### src/rtl/msg_load_ctrl.sv
// msg_load_ctrl: streams a single-block SHA-256 message from SRAM into the block
// assembler one byte per cycle, starts the hash core, then pulses finish on completion.
module msg_load_ctrl #(
  parameter  int MAX_MESSAGE_LENGTH = 55,
  parameter  int ADDR_W             = 16,
  localparam int LW                 = $clog2(MAX_MESSAGE_LENGTH) + 1
) (
  input  logic              clk,
  input  logic              reset,
  input  logic              xxx__dut__go,
  input  logic [LW-1:0]     xxx__dut__msg_length,
  output logic [ADDR_W-1:0] dut__msg__address,
  output logic              dut__msg__enable,
  output logic              core_start,
  input  logic              core_done,
  output logic              dut__xxx__busy,
  output logic              dut__xxx__finish
);

  typedef enum logic [2:0] {
    ST_IDLE   = 3'd0,
    ST_READ   = 3'd1,
    ST_SETTLE = 3'd2,
    ST_START  = 3'd3,
    ST_WAIT   = 3'd4,
    ST_FIN    = 3'd5
  } state_t;

  localparam logic [LW-1:0] MAX_LEN  = LW'(MAX_MESSAGE_LENGTH);
  localparam logic [LW-1:0] CNT_ZERO = {LW{1'b0}};
  localparam logic [LW-1:0] CNT_ONE  = {{(LW-1){1'b0}}, 1'b1};

  state_t      state_r;
  state_t      state_s;
  logic [LW-1:0] cnt_r;
  logic [LW-1:0] cnt_s;
  logic [LW-1:0] len_r;
  logic [LW-1:0] len_s;
  logic [LW-1:0] len_clamp_s;

  // Clamp the requested length to what fits in one 512-bit block
  always_comb begin
    if (xxx__dut__msg_length > MAX_LEN) begin
      len_clamp_s = MAX_LEN;
    end else begin
      len_clamp_s = xxx__dut__msg_length;
    end
  end

  // Next-state, byte counter and length capture
  always_comb begin
    state_s = state_r;
    cnt_s   = cnt_r;
    len_s   = len_r;
    case (state_r)
      ST_IDLE: begin
        if (xxx__dut__go) begin
          len_s = len_clamp_s;
          cnt_s = CNT_ZERO;
          // An empty message skips the SRAM entirely; the assembler still pads
          if (len_clamp_s != CNT_ZERO) begin
            state_s = ST_READ;
          end else begin
            state_s = ST_SETTLE;
          end
        end else begin
          state_s = ST_IDLE;
        end
      end
      ST_READ: begin
        if (cnt_r == (len_r - CNT_ONE)) begin
          state_s = ST_SETTLE;
          cnt_s   = CNT_ZERO;
        end else begin
          state_s = ST_READ;
          cnt_s   = cnt_r + CNT_ONE;
        end
      end
      ST_SETTLE: begin
        state_s = ST_START;
      end
      ST_START: begin
        state_s = ST_WAIT;
      end
      ST_WAIT: begin
        if (core_done) begin
          state_s = ST_FIN;
        end else begin
          state_s = ST_WAIT;
        end
      end
      ST_FIN: begin
        state_s = ST_IDLE;
      end
      default: begin
        state_s = ST_IDLE;
        cnt_s   = CNT_ZERO;
      end
    endcase
  end

  // State, counter and captured length registers
  always_ff @(posedge clk or posedge reset) begin
    if (reset) begin
      state_r <= ST_IDLE;
      cnt_r   <= CNT_ZERO;
      len_r   <= CNT_ZERO;
    end else begin
      state_r <= state_s;
      cnt_r   <= cnt_s;
      len_r   <= len_s;
    end
  end

  // Outputs registered from the next state so they line up with the state they decode
  always_ff @(posedge clk or posedge reset) begin
    if (reset) begin
      dut__msg__address <= {ADDR_W{1'b0}};
      dut__msg__enable  <= 1'b0;
      core_start        <= 1'b0;
      dut__xxx__busy    <= 1'b0;
      dut__xxx__finish  <= 1'b0;
    end else begin
      dut__msg__address <= (state_s == ST_READ) ? ADDR_W'(cnt_s) : {ADDR_W{1'b0}};
      dut__msg__enable  <= (state_s == ST_READ);
      core_start        <= (state_s == ST_START);
      dut__xxx__busy    <= (state_s != ST_IDLE);
      dut__xxx__finish  <= (state_s == ST_FIN);
    end
  end

endmodule
### config.mk
export PLATFORM = ihp-sg13g2
export DESIGN_NAME = msg_load_ctrl
export DESIGN_NICKNAME = d
export VERILOG_FILES = /design/src/rtl/msg_load_ctrl.sv
export SDC_FILE = /design/constraint.sdc
export NUM_CORES = 1
export LEC_CHECK = 0
export BUFFER_PORTS_ARGS = -buffer_cell sg13g2_buf_4
export CAP_MARGIN = 20
export CORE_AREA = 18 18 104 107
export DETAILED_ROUTE_END_ITERATION = 10
export DIE_AREA = 0 0 122 125
export GPL_TIMING_DRIVEN = 0
export PLACE_DENSITY = 0.53
export REMOVE_ABC_BUFFERS = 1
export SLEW_MARGIN = 5
export SYNTH_ARGS = -nofsm -noshare
export SYNTH_HDL_FRONTEND = slang
export SYNTH_SLANG_ARGS = --single-unit
### constraint.sdc
create_clock -name clk -period 1.6 [get_ports clk]
set_clock_uncertainty 0.15 [all_clocks]
set_input_delay 0.16 -clock clk [delete_from_list [all_inputs] [get_ports clk]]
set_output_delay 0.16 -clock clk [all_outputs]
set_load 0.05 [all_outputs]
Word level (Yosys, flattened, before mapping)
Cells that the tools add are included.
{ "totals": {"reg_bits": 28, "out_inout_bits": 20, "wordCells": 35} }
{ "op_classes": {"n_addsub": 2, "magnitude_cmp": 1, "eq_ne": 9, "n_mux": 10, "reduce_logical": 5} }
{ "ops": {"columns": ["operator", "count"], "rows": [
  ["$mux W7", 4],
  ["$pmux W7 S3", 1],
  ["$pmux W3 S5", 1],
  ["$eq A3 B2 Y1 const B", 3],
  ["$eq A3 B3 Y1 const B", 3],
  ["$add A7 B1 Y7 const B", 1],
  ["$eq A7 B7 Y1", 1],
  ["$gt A7 B6 Y1 const B", 1],
  ["$reduce_bool A7 Y1", 1],
  ["$sub A7 B1 Y7 const B", 1],
  ["$eq A3 B1 Y1 const B", 2],
  ["$mux W2", 2],
  ["$reduce_or A4 Y1", 1],
  ["$logic_not A3 Y1", 1],
  ["$mux W3", 1],
  ["$reduce_bool A3 Y1", 1],
  ["$reduce_and A2 Y1", 1],
  ["$mux W1", 1]
]} }

Depth between registers and ports, before layout
Gate-level depths: netlist (run 1).
{ "logic_depth": {"ltp_word": 8, "ltp_mapped": 8, "ltp_nobuf": 6} }

Least setup slack after synthesis (run 1)
No wires, ideal clock.
{ "synth_timing": {"kind": "register to register", "startpoint": "register len_r[2]", "endpoint": "register cnt_r[0]", "setup_ps": 125, "t_arrival_ps": 1035, "t_required_ps": 1325, "path_slack_ps": 290, "stages_incl_launch_ff": 9, "path_cell_list": "dfrbpq_1 or4_1 nor4_2 nor3_1 nor4_2 or2_1 buf_8 buf_16 o21ai_1"} }
{ "synth_via": {"elab_chain_cells": 4} }
{ "synth_lines": {"columns": ["element", "line", "source"], "rows": [
  ["start, declared", "37", "logic [LW-1:0] len_r;"],
  ["start signal, assigned", "111", "len_r <= len_s;"],
  ["$sub A7 B1 Y7", "71", "if (cnt_r == (len_r - CNT_ONE)) begin"],
  ["$eq A7 B7 Y1", "71", null],
  ["$mux W7", "71", null],
  ["$pmux W7 S3", "55", "case (state_r)"],
  ["net cnt_s[0]", "36", "logic [LW-1:0] cnt_s;"],
  ["end signal, assigned", "110", "cnt_r <= cnt_s;"],
  ["end, declared", "35", "logic [LW-1:0] cnt_r;"]
]} }
The timed path passes the listed nets, and every way through them passes these cells.
A chain may end at the register's enable or synchronous reset.

Worst setup path in the final report (run 1)
{ "layout_timing": {"startpoint": "register len_r[3]", "endpoint": "register cnt_r[2]"} }
Same word-level chain as after synthesis.

==> flow_summary.json, run 1 <==
{
  "critical_path_peak_fanout": 8,
  "detail_route.drc_violations": 0,
  "finalInstanceArea_um2": 2930,
  "drt-initial-drc-count": 52,
  "most_common_library_cells_after_synthesis": "sg13g2_dfrbpq_1 (27), sg13g2_nor2_1 (17), sg13g2_nand2_1 (15), sg13g2_inv_1 (13)",
  "clock.fmax_mhz": 687,
  "postSynthAreaPerCell_um2": 16.5,
  "insertedDiodeCount": 0,
  "critPathCaptureType": "flop",
  "detailroute.via_count": 1038,
  "multi_input_combinational_cell_area_um2": 956,
  "post_synth_inst_count": 152,
  "floorplan_core_area_um2": 7430,
  "critical_path_buffers_and_inverters": 1,
  "final-seq-area_um2": 1320,
  "first_global_vias": 1107,
  "required_time_of_the_worst_setup_path_ps": 1520,
  "arrival_ps": 1380,
  "detail_route.first_pass.iterations": 2,
  "ant_nets": 0,
  "post_route_cells_drive_above_1_share_pct": 16.7,
  "post_drt_via_cell_ratio": 5.58,
  "ys_seq_elements": 27,
  "maxSlewHeadroom_pct": 90.2,
  "critical-path-max-stage-delay_ps": 270,
  "grt_util_metal3_pct": 6.77,
  "family_of_cells_with_the_greatest_summed_delay_on_the_critical_path": "simple AND/OR/NAND/NOR gates",
  "clock_sinks": 27,
  "ir_worst_vdd_uv": 3940,
  "grt_util_metal2_pct": 9.24,
  "cts-root-to-sink-buffers": 2,
  "drv_fanout": 0,
  "detail_route.wirelength_um": 4000,
  "metal4_usage_pct": 0,
  "dpl-instance-area_um2": 2790,
  "floorplan.tapcells": 0,
  "power_density_nw_per_um2": 784,
  "floorplan.rows": 23,
  "fillCellCount": 465,
  "synth.largest_area_cell": "sg13g2_dfrbpq_1",
  "layout_worst_path_cycle_share_pct": 90.9,
  "mux_cell_area_share_after_synthesis_pct": 0,
  "total_grt_overflow": 0,
  "yosys_warnings": 1,
  "post-cts-setup-buffers": 0,
  "dieHeight_um": 125,
  "synth_sequential_area_ratio_pct": 52.6,
  "grt_use_total_pct": 3.95,
  "detail_route.wl_per_cell_um": 21.5,
  "crit_path_cell_trace": "or4_1 -> nor4_2 -> nor3_1 -> nor4_2 -> or2_1 -> buf_2 -> o21ai_1",
  "holdCritPathClass": "in -> reg",
  "synthesis.area_um2": 2510,
  "synth_top_area_share_pct": 52.6,
  "grt-busiest-layer": "Metal2",
  "path_clk_slew_ps": 50,
  "setup_tns_ps": 0,
  "grt_first_pass_wirelength_um": 6650,
  "main_flop_type_after_synthesis": "sg13g2_dfrbpq_1",
  "start_kind": "flop",
  "path_class": "reg -> reg",
  "synth_comb_area_leader": "simple AND/OR/NAND/NOR gates",
  "hold_violations": 0,
  "floorplan.initialDensity_pct": 33.8,
  "run_status": "finished, final reports clean",
  "area_growth_pct": 16.7,
  "place.gp.congestion": 0.548,
  "leakage_power_total_nw": 295,
  "rsz0062_at_grt": "no",
  "max_cap_viol_count": 0,
  "num-nets-final": 198,
  "antenna_found_initial": 0,
  "clkLatencyLatePin_ps": 190,
  "synth_most_common_cell": "sg13g2_dfrbpq_1",
  "post_synth_xor_area_fraction_pct": 6.35,
  "final-max-slew-violation-count": 0,
  "number_of_buffers_created_by_cts": 5,
  "h-tree-depth": 2,
  "timing.final.setup_violations": 0,
  "quantity_of_i_o_buffers_inserted_on_ports": 21,
  "cp_slowest_cell": "sg13g2_or4_1",
  "cts_root_buffer": "sg13g2_buf_4",
  "maximum_number_of_pins_on_one_net_before_global_route_repair": 9,
  "io_pins": 31,
  "tritoncts_clock_tree": "done",
  "die_width_um": 122,
  "synth_compound_area_share_pct": 9.53,
  "worst_pin_slew_ps": 247,
  "synth.top_cells.by_area": "sg13g2_dfrbpq_1 (53%), sg13g2_nor2_1 (4.9%), sg13g2_nand2_1 (4.3%)",
  "synth_simple_gate_area_share_pct": 22.2,
  "floorplan.die_area_um2": 15300,
  "timing.final.crit_period_ps": 1460,
  "ys_types": 26,
  "path_common_cell": "sg13g2_nor4_2",
  "sum_of_net_half_perimeters_after_detailed_placement_um": 3150
}
[layer usage]
| metal | wire, µm | up-vias |
|---|---|---|
| Metal1 | - | 578 |
| Metal2 | 2120 | 457 |
| Metal3 | 1860 | 3 |
| Metal4 | 16 | 0 |
| Metal5 | 0 | - |
[state kept, by name, indices dropped and copies added (netlist names)]
signal             count
cnt_r                  7
core_start             1
dut__xxx__finish       1
dut__msg__enable       1
dut__xxx__busy         1
len_r                  6
dut__msg__address      7
state_r                3
[worst paths after layout]
check	from	end	slack, ps	depth (start not counted)
hold / removal	xxx__dut__msg_length[5]	len_r[5]$_DFFE_PP0P_	20	3
max in group asynchronous	reset	cnt_r[3]$_DFF_PP0_	870	4
setup reg to reg	len_r[3]$_DFFE_PP0P_	cnt_r[2]$_DFF_PP0_	140	7
hold reg to reg	cnt_r[3]$_DFF_PP0_	cnt_r[3]$_DFF_PP0_	170	2
setup / recovery	len_r[3]$_DFFE_PP0P_	cnt_r[2]$_DFF_PP0_	140	7
min in group asynchronous	reset	dut__msg__address[2]$_DFF_PP0_	270	4
[cell families (layout without fill, tap and decap cells)]
kind of cell	Yosys count	count (layout)
compound gates	24	24
other cells	1	9
xor+xnor	11	11
flops	27	27
simple gates	62	62
buf+inv	27	53
[per-stage QoR]
stage | instances | power [mW] | hold slack (ps) | setup slack, ps | utilization [%]
after detailed placement | 176 | 2.04 | 158 | 91.2 | 37.5
after CTS | 186 | 2.31 | 10.6 | 58.7 | 39.4
after global routing | 186 | 2.44 | 8.73 | 28.4 | 39.5
after global placement | 167 | 2.01 | 152 | 66.7 | 36.6
final | 186 | 2.30 | 17.4 | 145 | 39.5
after floorplan | 146 | 1.82 | 107 | 254 | -
[where the power goes]
part           switching (mW)  internal (mW)  total [mW]
registers               0.135           1.21        1.35
logic                   0.405          0.289       0.694
clock network           0.138          0.118       0.256
total                   0.678           1.62        2.30
[placed cells by master (no fill, tap or decap)]
| cell | instances |
|---|---|
| sg13g2_dfrbpq_1 | 27 |
| sg13g2_buf_4 | 26 |
| sg13g2_nor2_1 | 17 |
| sg13g2_nand2_1 | 15 |
| sg13g2_inv_1 | 14 |
| sg13g2_o21ai_1 | 12 |
| sg13g2_tielo | 9 |
| sg13g2_nor3_1 | 7 |
| sg13g2_buf_1 | 7 |
| sg13g2_a21oi_1 | 6 |
| sg13g2_xnor2_1 | 6 |
| sg13g2_xor2_1 | 5 |
| sg13g2_nand3_1 | 4 |
| sg13g2_nand2b_1 | 4 |
| sg13g2_dlygate4sd3_1 | 4 |
| sg13g2_a22oi_1 | 3 |
| sg13g2_nor4_1 | 3 |
| sg13g2_and2_1 | 2 |
| sg13g2_a221oi_1 | 2 |
| sg13g2_or4_1 | 2 |
| sg13g2_nor4_2 | 2 |
| sg13g2_or2_1 | 2 |
| sg13g2_or3_1 | 2 |
| sg13g2_buf_2 | 2 |
| sg13g2_nand3b_1 | 1 |
| sg13g2_nor2b_1 | 1 |
| sg13g2_a21oi_2 | 1 |
[cell type report]
| type | count | area share, % |
|---|---|---|
| tie cells | 9 | 2.23 |
| clock buffers | 5 | 2.48 |
| multi-input cells | 97 | 32.6 |
| inverters | 13 | 2.41 |
| clock inverters | 1 | 0.186 |
| repair buffers | 34 | 15.0 |
| flip-flops and latches | 27 | 45.1 |
[worst min-delay path: cells and delay by family]
kind                   cells  cell delay, ps
AND/OR/NAND/NOR            1              40
buffers and inverters      1              70
AO/OA/AOI/OAI              1              30
[what timing repair did]
item,CTS,global route
setup endpoints to repair,0,9
hold endpoints to repair,4,0
gates resized for setup,0,2
hold buffers,4,0
No activity file was read; power rests on OpenSTA's default activity.
==> run 2, diff against run 1 <==
--- a/config.mk
+++ b/config.mk
@@ -10,7 +10,6 @@
 export CORE_AREA = 18 18 104 107
 export DETAILED_ROUTE_END_ITERATION = 10
 export DIE_AREA = 0 0 122 125
-export GPL_TIMING_DRIVEN = 0
 export PLACE_DENSITY = 0.53
 export REMOVE_ABC_BUFFERS = 1
 export SLEW_MARGIN = 5
==> constraint.sdc (replaced) <==
create_clock -name clk -period 1.5 [get_ports clk]
set_clock_uncertainty 0.15 [all_clocks]
set_input_delay 0.15 -clock clk [delete_from_list [all_inputs] [get_ports clk]]
set_output_delay 0.15 -clock clk [all_outputs]
set_load 0.05 [all_outputs]
==> run 2 against run 1 <==
  * Maximum frequency increased by 3.7%
  * Total power increased by 6.5%
  * Highest routed layer unchanged
  * Routed wire length down 1.3%
  * Non-clock buffer count increased by 1
  * Critical path type unchanged
  * Sequential power grew 7%
  * Sequential cell count unchanged
  * Critical path depth did not move
  * Worst hold slack worse by 5.9 ps
  * Final area up 0.56%
  * Die area did not move
  * Sequential share of layout area shrank 0.25 points
  * Critical endpoint is now cnt_r[4]$_DFF_PP0_
==> flow_summary.json, run 2 (synthesis results as in run 1) <==
{
  "number_of_buffers_created_by_cts": 5,
  "critical-path-max-stage-delay_ps": 260,
  "dieHeight_um": 125,
  "timing.final.crit_period_ps": 1400,
  "cts_root_buffer": "sg13g2_buf_4",
  "dr_wl_metal4_um": 3,
  "post_route_cells_drive_above_1_share_pct": 16.6,
  "layout_worst_path_cycle_share_pct": 93.5,
  "detail_route.first_pass.iterations": 4,
  "grt_first_pass_wirelength_um": 6260,
  "multi_input_combinational_cell_area_um2": 956,
  "cts-root-to-sink-buffers": 2,
  "ir_worst_vdd_uv": 3240,
  "io_pins": 31,
  "largest_registers": "cnt_r x7, dut__msg__address x7, len_r x6",
  "max_cap_viol_count": 0,
  "clock_sinks": 27,
  "setup_tns_ps": 0,
  "clock.fmax_mhz": 713,
  "path_clk_slew_ps": 50,
  "grt_use_total_pct": 3.73,
  "clkLatencyLatePin_ps": 190,
  "post_drt_via_cell_ratio": 5.61,
  "detail_route.wirelength_um": 3940,
  "first_global_vias": 1054,
  "sum_of_net_half_perimeters_after_detailed_placement_um": 3190,
  "floorplan.die_area_um2": 15300,
  "critical_path_buffers_and_inverters": 2,
  "area_growth_pct": 17.3,
  "hold_violations": 0,
  "critPathCaptureType": "flop",
  "ant_nets": 0,
  "start_kind": "flop",
  "floorplan.tapcells": 0,
  "grt_util_metal2_pct": 8.82,
  "fin_util_pct": 39.7,
  "dr_wl_metal3_um": 1860,
  "crit_path_cell_trace": "or4_1 -> buf_1 -> xnor2_1 -> nor4_2 -> or2_1 -> buf_2 -> o21ai_1",
  "critical_path_peak_fanout": 8,
  "required_time_of_the_worst_setup_path_ps": 1430,
  "detail_route.wl_per_cell_um": 21.1,
  "insertedDiodeCount": 0,
  "final-seq-area_um2": 1320,
  "timing.final.setup_violations": 0,
  "metal4_usage_pct": 0,
  "metal2_layer_wirelength_in_the_final_routing_um": 2080,
  "floorplan_core_area_um2": 7430,
  "power_density_nw_per_um2": 830,
  "h-tree-depth": 2,
  "drt-initial-drc-count": 46,
  "place.detailed.instances": 175,
  "path_class": "reg -> reg",
  "num-nets-final": 199,
  "holdCritPathClass": "in -> reg",
  "floorplan.initialDensity_pct": 33.8,
  "total_grt_overflow": 0,
  "quantity_of_i_o_buffers_inserted_on_ports": 21,
  "drv_fanout": 0,
  "detailroute.via_count": 1049,
  "minimum_setup_slack_after_placement_ps": 27.7,
  "antenna_found_initial": 0,
  "detail_route.drc_violations": 0,
  "cp_slowest_cell": "sg13g2_or4_1",
  "maximum_number_of_pins_on_one_net_before_global_route_repair": 9,
  "place.gp.congestion": 0.546,
  "tritoncts_clock_tree": "done",
  "die_width_um": 122,
  "maxSlewHeadroom_pct": 89.3,
  "final-max-slew-violation-count": 0,
  "grt_util_metal3_pct": 6.31,
  "run_status": "finished, final reports clean",
  "layout.cells.non_filler": 187,
  "fillCellCount": 476,
  "floorplan.rows": 23,
  "leakage_power_total_nw": 294,
  "rsz0062_at_grt": "no",
  "grt-busiest-layer": "Metal2",
  "arrival_ps": 1330,
  "post-route-worst-setup-slack_ps": 97.5,
  "family_of_cells_with_the_greatest_summed_delay_on_the_critical_path": "simple AND/OR/NAND/NOR gates",
  "worst_pin_slew_ps": 269,
  "final_cell_mix": "sg13g2_dfrbpq_1 (27), sg13g2_buf_4 (26), sg13g2_nor2_1 (17)",
  "layout_commonest_cell": "sg13g2_dfrbpq_1"
}
## run 2: changes by cell type in the layout (fill, tap and decap cells not counted)
cell	change
sg13g2_dlygate4sd3_1	+1
## run 2: worst paths after layout
path	start	endpoint	slack, ps	cells after the start
setup reg to reg	len_r[2]$_DFFE_PP0P_	cnt_r[4]$_DFF_PP0_	100	7
setup / recovery	len_r[2]$_DFFE_PP0P_	cnt_r[4]$_DFF_PP0_	100	7
hold reg to reg	cnt_r[3]$_DFF_PP0_	cnt_r[3]$_DFF_PP0_	170	2
max in group asynchronous	reset	dut__msg__address[4]$_DFF_PP0_	750	3
hold / removal	xxx__dut__msg_length[5]	len_r[5]$_DFFE_PP0P_	10	3
min in group asynchronous	reset	state_r[2]$_DFF_PP0_	160	2
## run 2: worst min-delay path, cell delays in order
cell	delay (ps)
sg13g2_buf_4	70
sg13g2_nor3_1	40
sg13g2_a21oi_1	40
## run 2: per-layer routing
metal	vias to the layer above	share of wire, %
Metal1	580	-
Metal2	467	53
Metal3	2	47
Metal4	0	0.076
Metal5	-	0
## run 2: timing repair
action,CTS,global route
hold buffers,4,1
resized for setup,0,2
setup buffers,0,1
hold endpoints to repair,4,1
setup endpoints to repair,0,14
## run 2: final cells by class
type / instances / area share [%]
clock buffers: 5 / 2.46
clock inverters: 1 / 0.185
inverters: 13 / 2.40
multi-input cells: 97 / 32.4
flip-flops and latches: 27 / 44.9
tie cells: 9 / 2.22
repair buffers: 35 / 15.4
## run 2: metrics by stage
stage / instance area (µm²) / hold slack, ps / power (mW)
final: 2950 / 11.5 / 2.45
after global routing: 2950 / 8.64 / 2.59
after detailed placement: 2780 / 164 / 2.19
after global placement: 2780 / 159 / 2.18
after CTS: 2920 / 1.12 / 2.46
after floorplan: 2410 / 96.9 / 1.94
## run 2: power breakdown
part           switching [mW]  internal, mW
clock network           0.138         0.125
logic                   0.435         0.314
registers               0.141          1.29
==> run 3, diff against run 2 <==
--- a/config.mk
+++ b/config.mk
@@ -7,10 +7,10 @@
 export LEC_CHECK = 0
 export BUFFER_PORTS_ARGS = -buffer_cell sg13g2_buf_4
 export CAP_MARGIN = 20
-export CORE_AREA = 18 18 104 107
+export CORE_AREA = 18 18 92 95
 export DETAILED_ROUTE_END_ITERATION = 10
-export DIE_AREA = 0 0 122 125
-export PLACE_DENSITY = 0.53
+export DIE_AREA = 0 0 110 113
+export PLACE_DENSITY = 0.69
 export REMOVE_ABC_BUFFERS = 1
 export SLEW_MARGIN = 5
 export SYNTH_ARGS = -nofsm -noshare
==> constraint.sdc (replaced) <==
create_clock -name clk -period 1.4 [get_ports clk]
set_clock_uncertainty 0.15 [all_clocks]
set_input_delay 0.14 -clock clk [delete_from_list [all_inputs] [get_ports clk]]
set_output_delay 0.14 -clock clk [all_outputs]
set_load 0.05 [all_outputs]
==> run 3 against run 2 <==
  * Global-route usage is 1.1 points higher
  * Routed wire length is 4.7% higher
  * Non-clock buffer count is 7 higher
  * Sequential share of layout area is 1.8 points lower
  * Worst hold slack worse by 3.3 ps
  * Critical path type unchanged
==> flow_summary.json, run 3 (synthesis results as in run 1) <==
{
  "run_status": "finished, final reports clean",
  "place.gp.congestion": 0.530,
  "final_cell_mix": "sg13g2_buf_4 (26), sg13g2_dfrbpq_1 (26), sg13g2_nand2_1 (15)",
  "clock.fmax_mhz": 721,
  "ant_nets": 0,
  "grt_use_total_pct": 4.79,
  "num-nets-final": 206,
  "grt_util_metal2_pct": 14.0,
  "detail_route.wirelength_um": 4130,
  "worst_pin_slew_ps": 251,
  "ir_worst_vdd_uv": 9360,
  "antenna_found_initial": 0,
  "clock_sinks": 27,
  "sum_of_net_half_perimeters_after_detailed_placement_um": 3200,
  "timing.final.crit_period_ps": 1390,
  "leakage_power_total_nw": 172,
  "dieHeight_um": 113,
  "tritoncts_clock_tree": "done",
  "h-tree-depth": 2,
  "holdCritPathClass": "in -> reg",
  "drt-initial-drc-count": 77,
  "maxSlewHeadroom_pct": 90.0,
  "multi_input_combinational_cell_area_um2": 991,
  "fin_util_pct": 55.5,
  "rsz0062_at_grt": "yes",
  "post-route-worst-setup-slack_ps": 13.7,
  "timing.critical_path.from": "len_r[1]$_DFFE_PP0P_",
  "cts-root-to-sink-buffers": 2,
  "area_growth_pct": 22.5,
  "start_kind": "flop",
  "metal4_usage_pct": 0,
  "place.detailed.instances": 177,
  "critical_path_peak_fanout": 5,
  "path_clk_slew_ps": 50,
  "floorplan_core_area_um2": 5550,
  "maximum_number_of_pins_on_one_net_before_global_route_repair": 9,
  "post_drt_via_cell_ratio": 5.52,
  "io_pins": 31,
  "grt-busiest-layer": "Metal2",
  "detail_route.wl_per_cell_um": 21.3,
  "hold_ws_ps": 8.21,
  "floorplan.initialDensity_pct": 45.3,
  "floorplan.tapcells": 0,
  "total_power_mw": 2.74,
  "power_density_nw_per_um2": 889,
  "max_cap_viol_count": 0,
  "crit-reg2reg-launch": "len_r[1]$_DFFE_PP0P_",
  "floorplan.rows": 20,
  "detail_route.first_pass.iterations": 4,
  "largest_registers": "cnt_r x7, dut__msg__address x7, len_r x6",
  "critPathCaptureType": "flop",
  "drv_fanout": 0,
  "grt_first_pass_wirelength_um": 6480,
  "fillCellCount": 315,
  "minimum_setup_slack_after_placement_ps": 12.6,
  "path_class": "reg -> reg",
  "min_delay_startpoint": "xxx__dut__msg_length[5]",
  "arrival_ps": 1310,
  "detailroute.via_count": 1071,
  "required_time_of_the_worst_setup_path_ps": 1320,
  "quantity_of_i_o_buffers_inserted_on_ports": 21,
  "floorplan.die_area_um2": 12400,
  "die_width_um": 110,
  "insertedDiodeCount": 0,
  "layout.cells.non_filler": 194,
  "number_of_buffers_created_by_cts": 5,
  "final-seq-area_um2": 1320,
  "hold_violations": 0,
  "post_route_cells_drive_above_1_share_pct": 22.2,
  "total_grt_overflow": 0,
  "final-max-slew-violation-count": 0,
  "timing.final.setup_violations": 0,
  "grt_util_metal3_pct": 6.36,
  "cts_root_buffer": "sg13g2_buf_4",
  "detail_route.drc_violations": 0,
  "first_global_vias": 1075,
  "layout_worst_path_cycle_share_pct": 99.0,
  "clkLatencyLatePin_ps": 190
}
## run 3: changes by cell type in the layout (fill, tap and decap cells not counted), moves of 2 or more
| cell | previous run | this run |
|---|---|---|
| sg13g2_nor3_2 | 0 | 2 |
| sg13g2_buf_8 | 0 | 2 |
| sg13g2_nor2_2 | 0 | 5 |
| sg13g2_nor2_1 | 17 | 12 |
| sg13g2_nor3_1 | 7 | 5 |
| sg13g2_buf_1 | 7 | 10 |
## run 3: layout make-up
| cell class | count | share of cell area (%) |
|---|---|---|
| Sequential cell | 27 | 43.0 |
| Clock buffer | 5 | 2.36 |
| Inverter | 13 | 2.30 |
| Timing Repair Buffer | 42 | 17.9 |
| Multi-Input combinational cell | 97 | 32.2 |
| Tie cell | 9 | 2.12 |
| Clock inverter | 1 | 0.177 |
## run 3: metal layers
layer	wire length, µm	vias to the layer above
Metal1	-	596
Metal2	2520	451
Metal3	1540	24
Metal4	58	0
Metal5	0	-
## run 3: final timing paths
check                                  endpoint  slack [ps]  depth (start not counted)
hold / removal             len_r[5]$_DFFE_PP0P_           8                          3
hold reg to reg              cnt_r[3]$_DFF_PP0_         180                          2
min in group asynchronous  core_start$_DFF_PP0_         130                          2
setup / recovery             cnt_r[2]$_DFF_PP0_          10                          7
setup reg to reg             cnt_r[2]$_DFF_PP0_          10                          7
max in group asynchronous  len_r[5]$_DFFE_PP0P_         660                          3
## run 3: through the flow
step / setup TNS, ps / cell area (µm²)
after global placement: 0 / 2790
after global routing: -726 / 3080
final: 0 / 3080
after detailed placement: 0 / 2790
after floorplan: 0 / 2410
after CTS: 0 / 2970
## run 3: power by group
group,total [mW],switching [mW],internal [mW]
sequential,1.54,0.152,1.39
clock,0.281,0.147,0.134
combinational,0.917,0.510,0.408
total,2.74,0.808,1.93
## run 3: what timing repair did
| item | in CTS | in global routing |
|---|---|---|
| gates resized for setup | 2 | 13 |
| setup endpoints to repair | 4 | 16 |
| hold buffers | 6 | 0 |
| endpoints found under the hold margin | 6 | 0 |
| pin swaps | 0 | 11 |
| setup buffers | 0 | 5 |
## run 3: critical path: stages (launching register included)
cell and delay [ps]:
sg13g2_dfrbpq_2 200, sg13g2_or4_1 260, sg13g2_buf_2 100, sg13g2_xnor2_1 100
sg13g2_nor4_2 130, sg13g2_or2_2 150, sg13g2_buf_2 100, sg13g2_o21ai_1 60
